--- config.mk ---
export PLATFORM = ihp-sg13g2
export DESIGN_NAME = m_bpred_btb
export DESIGN_NICKNAME = d
export VERILOG_FILES = /design/src/rtl/m_bpred_btb.sv
export SDC_FILE = /design/constraint.sdc
export NUM_CORES = 1
export LEC_CHECK = 0
export BUFFER_PORTS_ARGS = -buffer_cell sg13g2_buf_1
export CORE_MARGIN = 20
export CORE_UTILIZATION = 60
export DETAILED_ROUTE_END_ITERATION = 10
export PLACE_DENSITY = 0.78
export SLEW_MARGIN = 20
export SYNTH_ARGS = -nofsm -noshare
export SYNTH_HDL_FRONTEND = slang
export SYNTH_SLANG_ARGS = --single-unit
export TNS_END_PERCENT = 20
--- constraint.sdc ---
create_clock -name w_clk -period 3.67 [get_ports w_clk]
set_input_delay 0.734 -clock w_clk [delete_from_list [all_inputs] [get_ports w_clk]]
set_output_delay 0.734 -clock w_clk [all_outputs]
set_load 0.01 [all_outputs]
--- src/rtl/m_bpred_btb.sv ---
// Direct-mapped branch target buffer with 2-bit saturating counters.
// Lookup is purely combinational from stored state; updates land on the
// rising edge, so a same-cycle lookup never sees the update (no bypass).
module m_bpred_btb #(
    parameter int unsigned XLEN    = 32,
    parameter int unsigned ENTRIES = 16,
    parameter int unsigned TAG_W   = 8,
    parameter int unsigned CNT_W   = 16
) (
    input  logic             w_clk,
    input  logic             w_rst_n,
    input  logic [XLEN-1:0]  w_pc,
    input  logic             w_lk_en,
    output logic             w_hit,
    output logic             w_pred_taken,
    output logic [XLEN-1:0]  w_npc,
    input  logic             w_upd_en,
    input  logic [XLEN-1:0]  w_upd_pc,
    input  logic             w_upd_taken,
    input  logic [XLEN-1:0]  w_upd_tgt,
    input  logic             w_upd_miss,
    output logic [CNT_W-1:0] r_lookups,
    output logic [CNT_W-1:0] r_mispreds
);

    localparam int unsigned IDX_W = $clog2(ENTRIES);

    logic             valid_q [ENTRIES];
    logic [TAG_W-1:0] tag_q   [ENTRIES];
    logic [XLEN-1:0]  tgt_q   [ENTRIES];
    logic [1:0]       ctr_q   [ENTRIES];

    logic [CNT_W-1:0] lookups_q;
    logic [CNT_W-1:0] mispreds_q;

    logic [IDX_W-1:0] lk_idx;
    logic [TAG_W-1:0] lk_tag;
    logic [IDX_W-1:0] upd_idx;
    logic [TAG_W-1:0] upd_tag;
    logic             upd_hit;
    logic             upd_we;
    logic [1:0]       upd_ctr;
    logic [1:0]       ctr_d;

    // Only the index/tag bits of the PCs matter; the rest are intentionally ignored.
    logic unused_pc_bits;
    assign unused_pc_bits = ^{w_pc, w_upd_pc};

    assign lk_idx  = w_pc[IDX_W+1:2];
    assign lk_tag  = w_pc[IDX_W+TAG_W+1:IDX_W+2];
    assign upd_idx = w_upd_pc[IDX_W+1:2];
    assign upd_tag = w_upd_pc[IDX_W+TAG_W+1:IDX_W+2];

    // Combinational lookup: hit, direction and next fetch PC.
    always_comb begin
        w_hit        = valid_q[lk_idx] && (tag_q[lk_idx] == lk_tag);
        w_pred_taken = w_hit && ctr_q[lk_idx][1];
        w_npc        = w_pred_taken ? tgt_q[lk_idx] : (w_pc + XLEN'(4));
    end

    // Update decode: train on a hit, allocate only on a taken miss.
    always_comb begin
        upd_hit = valid_q[upd_idx] && (tag_q[upd_idx] == upd_tag);
        upd_we  = w_upd_en && (upd_hit || w_upd_taken);
        upd_ctr = ctr_q[upd_idx];
        if (!upd_hit) begin
            ctr_d = 2'b10;
        end else if (w_upd_taken) begin
            ctr_d = (upd_ctr == 2'b11) ? upd_ctr : upd_ctr + 2'd1;
        end else begin
            ctr_d = (upd_ctr == 2'b00) ? upd_ctr : upd_ctr - 2'd1;
        end
    end

    // BTB storage: reset to empty with weak-not-taken counters.
    always_ff @(posedge w_clk or negedge w_rst_n) begin
        if (!w_rst_n) begin
            for (int unsigned i = 0; i < ENTRIES; i++) begin
                valid_q[i] <= 1'b0;
                tag_q[i]   <= '0;
                tgt_q[i]   <= '0;
                ctr_q[i]   <= 2'b01;
            end
        end else if (upd_we) begin
            valid_q[upd_idx] <= 1'b1;
            tag_q[upd_idx]   <= upd_tag;
            ctr_q[upd_idx]   <= ctr_d;
            if (w_upd_taken) begin
                tgt_q[upd_idx] <= w_upd_tgt;
            end
        end
    end

    // Saturating performance counters.
    always_ff @(posedge w_clk or negedge w_rst_n) begin
        if (!w_rst_n) begin
            lookups_q  <= '0;
            mispreds_q <= '0;
        end else begin
            if (w_lk_en && (lookups_q != '1)) begin
                lookups_q <= lookups_q + CNT_W'(1);
            end
            if (w_upd_en && w_upd_miss && (mispreds_q != '1)) begin
                mispreds_q <= mispreds_q + CNT_W'(1);
            end
        end
    end

    assign r_lookups  = lookups_q;
    assign r_mispreds = mispreds_q;

endmodule
==> results of run 1 <==
## sequential cells by signal (all words and copies together), names as in the netlist
| register | flops |
|---|---|
| ctr_q | 32 |
| r_lookups | 16 |
| r_mispreds | 16 |
| tag_q | 128 |
| tgt_q | 512 |
| valid_q | 16 |
## stage by stage
stage | instances | total power [mW] | utilization
global placement | 2678 | 15.5 | 0.623
floorplan | 2350 | 14.9 | -
detailed placement | 2678 | 15.6 | 0.623
finish | 2794 | 22.4 | 0.671
global route | 2794 | 22.9 | 0.671
CTS | 2791 | 22.4 | 0.671
## power groups by stage
stage / logic (mW) / registers (mW) / clock network (mW)
6_report: 2.38 / 13.2 / 6.79
5_1_grt: 2.55 / 13.3 / 7.04
4_1_cts: 2.37 / 13.2 / 6.77
3_5_place_dp: 2.35 / 13.3 / 0
3_3_place_gp: 2.29 / 13.2 / 0
2_1_floorplan: 1.83 / 13.1 / 0
## cell families after synthesis
| kind of cell | after synthesis | share of synthesized area |
|---|---|---|
| buf+inv | 314 | 0.0482 |
| xor+xnor | 79 | 0.0177 |
| mux | 995 | 0.353 |
| simple gates | 206 | 0.0306 |
| compound gates | 36 | 0.00540 |
| flops | 720 | 0.545 |
## path summary, 6_finish.rpt
kind	startpoint	to	slack (ps)	depth (start not counted)
setup / recovery	w_pc[2]	w_npc[26]	140	10
hold / removal	r_mispreds[13]	r_mispreds[13]	290	1
max in group asynchronous	w_rst_n	tag_q[28]	1770	5
setup reg to reg	tag_q[32]	tag_q[106]	1510	10
min in group asynchronous	w_rst_n	r_lookups[15]	970	2
hold reg to reg	r_mispreds[13]	r_mispreds[13]	290	1
## cells in the final DEF (no fill, tap or decap), drive strengths merged
| master | n |
|---|---|
| mux2 | 753 |
| buf | 728 |
| dfrbpq | 720 |
| mux4 | 242 |
| xnor2 | 47 |
| xor2 | 32 |
| inv | 30 |
| nand2 | 28 |
| nor2 | 28 |
| and2 | 27 |
| nand4 | 26 |
| nand3 | 23 |
| o21ai | 21 |
| or2 | 18 |
| nor3 | 14 |
| nand2b | 9 |
| a22oi | 8 |
| and3 | 7 |
| nor2b | 7 |
| nor4 | 7 |
| and4 | 6 |
| a21oi | 5 |
| nand3b | 4 |
| a221oi | 1 |
| or4 | 1 |
| or3 | 1 |
| a21o | 1 |
## area by class of cell
cell class              instances  area, um^2  area share
clock buffers                 113        5130      0.0715
inverters                      30         163     0.00228
flip-flops and latches        720       35300       0.492
repair buffers                615        4740      0.0661
multi-input cells            1316       26400       0.368
## metal layers
metal,global-route usage,vias up,share of wire
Metal1,-,10400,-
Metal4,0.00207,21,0.021
Metal2,0.291,10600,0.53
Metal3,0.191,447,0.45
Metal5,0.000373,-,0.0016
## timing repair
item | 4_1_cts | 5_1_grt
setup endpoints to repair | 0 | 8
resized for setup | 0 | 1
setup buffers | 0 | 3
## worst register-to-register path, stage delays in order, from the launching register on
cell and delay [ps]:
dfrbpq_1 190, mux4_1 210, mux4_1 200, xor2_1 110, a21oi_1 120, buf_1 190
buf_1 200, nand4_1 150, o21ai_1 210, buf_2 250, mux2_1 210
==> flow_metrics.py, run 1 <==
metrics = {
    "run_status": {
        "status": "finished with violations",
        "violations": "max-fanout violations",
    },
    "global_routing": {
        "grt_max_degree": 17,
        "grt_pass1_vias": 23300,
        "grt_overflow": 0,
        "antenna_found_initial": 1,
        "grt_pass1_wl_mm": 188,
        "grtUsageTotal": 0.119,
    },
    "worst_setup_path": {
        "crit_path_end_kind": "output pin",
        "max_stage_delay_ps": 380,
        "crit_family": "buffers and inverters",
        "slowest_stage": "buf_1",
        "crit_buf_inv": 7,
        "worstSetupPathType": "in -> out",
        "crit_chain": "buf_1, buf_2, buf_8, buf_1, buf_2, buf_1, mux4_1, mux4_1, mux2_1, buf_1",
        "start_kind": "primary input",
        "critPathArrivalTime_ps": 2790,
        "cp_common_cell": "buf_1",
        "crit_fanout": 8,
        "crit_required_ps": 2940,
    },
    "drt": {
        "post_drt_via_cell_ratio": 7.69,
        "wire_per_inst_um": 45.0,
        "drt_iter0_drc": 1283,
        "vias": 21500,
        "antenna_left": 0,
        "drt-pass1-iter-count": 5,
        "drc": 0,
        "wl_mm": 126,
        "drt-metal2-wl_mm": 66.2,
        "dr_wl_metal3_mm": 56.7,
        "dr_wl_metal4_mm": 2.66,
    },
    "power": {
        "p_sw_frac": 0.171,
        "p_seq_frac": 0.591,
        "ir_drop_v": 0.00361,
        "pwr-share-clk": 0.303,
        "p_int_mw": 18.6,
        "switchingPower_mw": 3.83,
        "powerDensity_mw_per_mm2": 312,
        "combinationalPowerShare": 0.106,
        "leakage_nw": 2810,
    },
    "cts": {
        "clk_path_buf_depth": 3,
        "clockRootBuffer": "buf_16",
        "clk_pin_slew_worst_paths_ps": 30,
        "h-tree-depth": 4,
        "cts_tree": "done",
        "cts-buffers-inserted": 107,
        "clock_latency_ps": 350,
        "clock-sinks": 720,
        "hold_buffers": 0,
    },
    "yosys": {
        "yosys-top-cells-area": "dfrbpq_1, mux2_1, mux4_1, buf_1, buf_2",
        "synth_top_area_frac": 0.545,
        "syn_avg_cell_area_um2": 27.6,
        "synth_seq_cells": 720,
        "ys_top_cells_by_count": "mux2_1, dfrbpq_1, mux4_1, buf_1, buf_2",
        "yosysUniqueCellTypes": 35,
        "synth_nets": 2452,
        "yosys_warnings": 1,
        "yosysSeqAreaShare": 0.545,
        "synthCells": 2350,
        "synth_area_leader_cell": "dfrbpq_1",
        "synth_flop_cell": "dfrbpq_1",
        "syn_area_mm2": 0.0648,
        "yosysMostFrequentCell": "mux2_1",
    },
    "timing": {
        "finalCriticalPeriod_ps": 3530,
        "finalSetupViolCount": 0,
        "max_slew_margin": 0.721,
        "max_freq_ghz": 0.284,
        "hold_viol": 0,
        "slew_viol_final": 0,
        "rsz0062_at_grt": "false",
        "setup_slack_ps": 143,
        "setup_tns_ps": 0,
        "fin_skew_ps": 10.2,
        "drv_fanout": 1,
        "hold_ws_ps": 286,
        "tightest_slew_ps": 700,
        "post-route-period-util": 0.961,
    },
    "placed_design": {
        "gp_congestion": 0.533,
        "hpwl_mm": 93.4,
        "place_area_mm2": 0.0665,
        "portBuffers": 147,
        "dp_slack_ps": 30.7,
    },
    "die": {
        "rows": 86,
        "well_tap_count": 0,
        "ios": 168,
        "fp.coreArea_mm2": 0.107,
        "die_y_um": 369,
        "die_area_mm2": 0.136,
        "start_util": 0.607,
        "die_w_um": 369,
    },
    "layout": {
        "area_growth_pct": 10.7,
        "antenna_cells": 0,
        "fin_nets": 2892,
        "fill_cells": 4216,
        "layout-drive-gt1-share": 0.0680,
        "final_area_mm2": 0.0717,
    },
    "hold_path": {
        "worstHoldPathType": "reg -> reg",
    },
    "job": {
        "cap_violations": 0,
    },
}
(Power assumes the default switching activity.)
==> inputs of run 2 (changes only) <==
Settings changed: BUFFER_PORTS_ARGS -buffer_cell sg13g2_buf_1 to default, DONT_BUFFER_PORTS from default to 1, PLACE_DENSITY 0.78 to 0.76.
==> run 2 against run 1 <==
Compared with the run above:
- the run still ends with max-fanout violations unresolved
- worst hold slack better by 28 ps
- core utilization is 2.6 points lower
- clock skew shrank 1.9 ps
- cell area fell by 3.8%
- worst setup slack improved by 180 ps
- count of clock-buffer cells in the layout unchanged
- power shrank 1.5%
- routed wire length is 4.8% lower
- via count is 8.7% lower
- sequential share of layout area grew 2.0 points
- clock power down 0.7%
==> flow_metrics.py, run 2 (synthesis results as in run 1) <==
metrics = {
    "power": {
        "ir_drop_v": 0.00375,
        "p_sw_frac": 0.161,
        "p_int_mw": 18.5,
        "switchingPower_mw": 3.56,
        "leakage_nw": 2950,
        "powerDensity_mw_per_mm2": 320,
        "pwr-share-clk": 0.306,
        "p_seq_frac": 0.600,
        "total_power_mw": 22.0,
        "combinationalPowerShare": 0.094,
    },
    "layout": {
        "area_growth_pct": 6.43,
        "largest_reg_flops": 512,
        "finalNonFillerCells": 2429,
        "top_regs": "tgt_q x512, tag_q x128, ctr_q x32",
        "layout-drive-gt1-share": 0.0622,
        "top_register": "tgt_q",
        "fin_util": 0.646,
        "final_cell_mix": "mux2_1, dfrbpq_1, mux4_1",
        "final_area_mm2": 0.0689,
        "fin_nets": 2527,
        "layout_commonest_cell": "mux2_1",
        "antenna_cells": 0,
    },
    "placed_design": {
        "place_area_mm2": 0.0637,
        "portBuffers": 0,
        "dp_slack_ps": 42.6,
        "hpwl_mm": 81.4,
        "gp_congestion": 0.526,
        "dp.cells": 2312,
    },
    "cts": {
        "h-tree-depth": 4,
        "cts_tree": "done",
        "clock_latency_ps": 350,
        "clock-sinks": 720,
        "cts-buffers-inserted": 107,
        "clockRootBuffer": "buf_16",
        "clk_path_buf_depth": 3,
        "clk_pin_slew_worst_paths_ps": 20,
        "hold_buffers": 0,
    },
    "timing": {
        "max_freq_ghz": 0.299,
        "finalSetupViolCount": 0,
        "slew_viol_final": 0,
        "max_slew_margin": 0.697,
        "fin_skew_ps": 8.28,
        "finalCriticalPeriod_ps": 3340,
        "tightest_slew_ps": 759,
        "rsz0062_at_grt": "true",
        "setup_slack_ps": 325,
        "setup_tns_ps": 0,
        "hold_viol": 0,
        "drv_fanout": 1,
        "post-route-period-util": 0.911,
        "hold_ws_ps": 314,
    },
    "worst_setup_path": {
        "max_stage_delay_ps": 330,
        "critPathArrivalTime_ps": 2610,
        "worstSetupPathType": "in -> out",
        "crit_required_ps": 2940,
        "crit_chain": "mux4_1, mux4_1, xor2_1, or4_1, nor4_2, nand3_1, buf_8, buf_2, mux2_1",
        "crit_path_end_kind": "output pin",
        "cp_common_cell": "mux4_1",
        "crit_buf_inv": 2,
        "start_kind": "primary input",
        "crit_fanout": 173,
        "slowest_stage": "mux4_1",
        "crit_family": "multiplexers",
    },
    "global_routing": {
        "grt_pass1_vias": 21600,
        "antenna_found_initial": 0,
        "grtUsageTotal": 0.113,
        "grt_overflow": 0,
        "grt_max_degree": 174,
        "grt_pass1_wl_mm": 177,
    },
    "die": {
        "ios": 168,
        "die_y_um": 369,
        "well_tap_count": 0,
        "die_w_um": 369,
        "rows": 86,
        "fp.coreArea_mm2": 0.107,
        "start_util": 0.607,
        "die_area_mm2": 0.136,
    },
    "drt": {
        "wl_mm": 120,
        "drc": 0,
        "post_drt_via_cell_ratio": 8.08,
        "vias": 19600,
        "antenna_left": 0,
        "drt_iter0_drc": 1004,
        "drt-pass1-iter-count": 5,
        "wire_per_inst_um": 49.3,
    },
    "run_status": {
        "violations": "max-fanout violations",
        "status": "finished with violations",
    },
    "job": {
        "cap_violations": 0,
    },
    "hold_path": {
        "worstHoldPathType": "reg -> reg",
    },
}
-- run 2: cell types whose count changed in the layout (fill, tap and decap cells not counted), sizes merged --
cell,change
buf,-365
-- run 2: final timing paths --
check | to | slack, ps | depth (start not counted) | from
worst max register to register | tag_q[107] | 1160 | 9 | tag_q[18]
max in group asynchronous | tgt_q[116] | 1600 | 7 | w_rst_n
min in group asynchronous | r_lookups[7] | 490 | 0 | w_rst_n
worst max-delay path | w_npc[2] | 330 | 9 | w_pc[2]
worst min-delay path | tgt_q[496] | 310 | 1 | tgt_q[496]
worst min register to register | tgt_q[496] | 310 | 1 | tgt_q[496]
-- run 2: timing repair --
action                                  in CTS  in global routing
resized for setup                            0                 17
setup buffers                                0                  4
endpoints found under the setup margin       0                 32
-- run 2: area by class of cell --
cell class              instances  area (um^2)
multi-input cells            1316        26400
repair buffers                250         1980
fillers                      4363        37800
clock buffers                 113         5130
inverters                      30          163
flip-flops and latches        720        35300
-- run 2: power by group through the flow --
| stage | registers [mW] | clock network, mW | logic (mW) |
|---|---|---|---|
| 2_1_floorplan | 13.1 | 0 | 1.83 |
| 3_3_place_gp | 13.2 | 0 | 2.03 |
| 3_5_place_dp | 13.3 | 0 | 2.07 |
| 4_1_cts | 13.2 | 6.76 | 2.09 |
| 5_1_grt | 13.3 | 7.03 | 2.25 |
| 6_report | 13.2 | 6.74 | 2.07 |
-- run 2: metal layers --
layer   GRT usage  wire, um  up-vias
Metal4    0.00309      2880        0
Metal2      0.266     60800     9692
Metal1          -         -     9606
Metal3      0.189     56000      325
Metal5          0         0        -
==> inputs of run 3 (changes only) <==
Settings changed: CORE_MARGIN 20 to 25.
==> run 3 against run 2 <==
Compared with the run above:
- the run still ends with max-fanout violations unresolved
- combinational power about the same
- register-to-register slack improved by 60 ps
- non-clock buffer count increased by 12
- largest power group unchanged
- first-iteration DRC count is 3.7% lower
- fmax shrank 1.7%
- highest routed layer is now Metal5
- worst setup slack worse by 57 ps
- clock power about the same
- sequential power hardly changed
- via count rose by 0.49%
- cell area rose by 0.24%
- worst hold slack barely moved
- clock skew increased by 9.4 ps
==> flow_metrics.py, run 3 (synthesis results as in run 1) <==
metrics = {
    "worst_setup_path": {
        "crit_fanout": 173,
        "critPathArrivalTime_ps": 2670,
        "crit_path_end_kind": "output pin",
        "rr_worst_depth": 9,
        "start_kind": "primary input",
        "worstSetupPathType": "in -> out",
        "crit_required_ps": 2940,
    },
    "timing": {
        "max_slew_margin": 0.683,
        "tightest_slew_ps": 795,
        "slew_viol_final": 0,
        "hold_viol": 0,
        "finalCriticalPeriod_ps": 3400,
        "post-route-period-util": 0.927,
        "drv_fanout": 1,
        "fin_skew_ps": 17.7,
        "max_freq_ghz": 0.294,
        "finalSetupViolCount": 0,
        "rsz0062_at_grt": "true",
    },
    "drt": {
        "antenna_left": 0,
        "drc": 0,
        "wl_mm": 120,
        "post_drt_via_cell_ratio": 8.08,
        "vias": 19700,
        "drt_iter0_drc": 967,
        "drt-pass1-iter-count": 5,
        "wire_per_inst_um": 49.1,
    },
    "cts": {
        "cts_tree": "done",
        "clk_pin_slew_worst_paths_ps": 20,
        "clockRootBuffer": "buf_16",
        "h-tree-depth": 4,
        "clk_path_buf_depth": 3,
        "clock_latency_ps": 360,
        "clock-sinks": 720,
        "cts-buffers-inserted": 107,
    },
    "layout": {
        "top_regs": "tgt_q x512, tag_q x128, ctr_q x32",
        "fill_cells": 4312,
        "layout_commonest_cell": "mux2_1",
        "final_cell_mix": "mux2_1, dfrbpq_1, mux4_1",
        "layout-drive-gt1-share": 0.0655,
        "fin_nets": 2539,
        "final_area_mm2": 0.0691,
        "largest_reg_flops": 512,
        "area_growth_pct": 6.69,
        "antenna_cells": 0,
        "top_register": "tgt_q",
    },
    "global_routing": {
        "grt_overflow": 0,
        "antenna_found_initial": 0,
        "grt_pass1_vias": 21900,
        "grt_max_degree": 174,
        "grt_pass1_wl_mm": 177,
        "grtUsageTotal": 0.107,
    },
    "die": {
        "well_tap_count": 0,
        "die_w_um": 379,
        "ios": 168,
        "die_area_mm2": 0.143,
        "die_y_um": 379,
        "rows": 86,
        "start_util": 0.608,
        "fp.coreArea_mm2": 0.107,
    },
    "power": {
        "leakage_nw": 2940,
        "powerDensity_mw_per_mm2": 319,
        "ir_drop_v": 0.00358,
        "total_power_mw": 22.1,
    },
    "placed_design": {
        "place_area_mm2": 0.0638,
        "portBuffers": 0,
        "hpwl_mm": 81.7,
        "gp_congestion": 0.531,
    },
    "hold_path": {
        "worstHoldPathType": "reg -> reg",
        "min_delay_path_depth": 1,
    },
    "run_status": {
        "status": "finished with violations",
        "violations": "max-fanout violations",
    },
    "job": {
        "cap_violations": 0,
    },
}
-- run 3: changes by cell type in the layout (fill, tap and decap cells not counted) --
cell / previous run / this run
buf_1: 228 / 239
buf_16: 115 / 117
buf_8: 4 / 3
mux2_1: 746 / 739
mux2_2: 7 / 14
nor2b_1: 5 / 4
nor2b_2: 2 / 3
-- run 3: critical path, stage by stage --
cell	delay, ps
mux4_1	320
mux4_1	190
xor2_1	140
or4_1	200
nor4_2	140
nand3_1	240
buf_8	150
buf_16	80
buf_16	80
buf_16	70
mux2_1	170
-- run 3: power breakdown --
part           switching [mW]  internal, mW
sequential              0.623          12.6
combinational           0.660          1.41
clock                    2.30          4.47
total                    3.58          18.5
-- run 3: area by class of cell --
cell class | instances | area [um^2] | share of cell area
Multi-Input combinational cell | 1316 | 26400 | 0.382
Inverter | 30 | 163 | 0.00236
Timing Repair Buffer | 262 | 2130 | 0.0309
Clock buffer | 113 | 5130 | 0.0742
Sequential cell | 720 | 35300 | 0.511
-- run 3: path summary, 6_finish.rpt --
path / endpoint / slack [ps] / from
worst max-delay path: w_npc[29] / 270 / w_pc[2]
min in group asynchronous: r_lookups[11] / 480 / w_rst_n
worst min-delay path: tgt_q[344] / 310 / tgt_q[344]
max in group asynchronous: tag_q[30] / 1820 / w_rst_n
worst min register to register: tgt_q[344] / 310 / tgt_q[344]
worst max register to register: tag_q[14] / 1220 / tag_q[111]
-- run 3: what timing repair did --
| item | 4_1_cts | 5_1_grt |
|---|---|---|
| hold buffers | 0 | 0 |
| setup buffers | 6 | 2 |
| pin swaps | 4 | 2 |
| endpoints found under the setup margin | 25 | 32 |
| gates resized for setup | 12 | 11 |
-- run 3: per-stage QoR --
| stage | hold slack [ps] | setup slack (ps) | util | setup TNS (ps) | std cells |
|---|---|---|---|---|---|
| floorplan | 291 | 778 | - | 0 | 2350 |
| global placement | 308 | -60.4 | 0.598 | -623 | 2320 |
| detailed placement | 309 | -158 | 0.598 | -2200 | 2320 |
| CTS | 316 | -92.4 | 0.648 | -2300 | 2439 |
| global route | 321 | -230 | 0.648 | -6870 | 2441 |
| finish | 314 | 269 | 0.648 | 0 | 2441 |
-- run 3: per-layer routing --
metal	wire (um)	global-route usage	vias up
Metal5	49	0	-
Metal4	2450	0.00235	4
Metal3	57300	0.185	327
Metal2	59900	0.246	9743
Metal1	-	-	9645
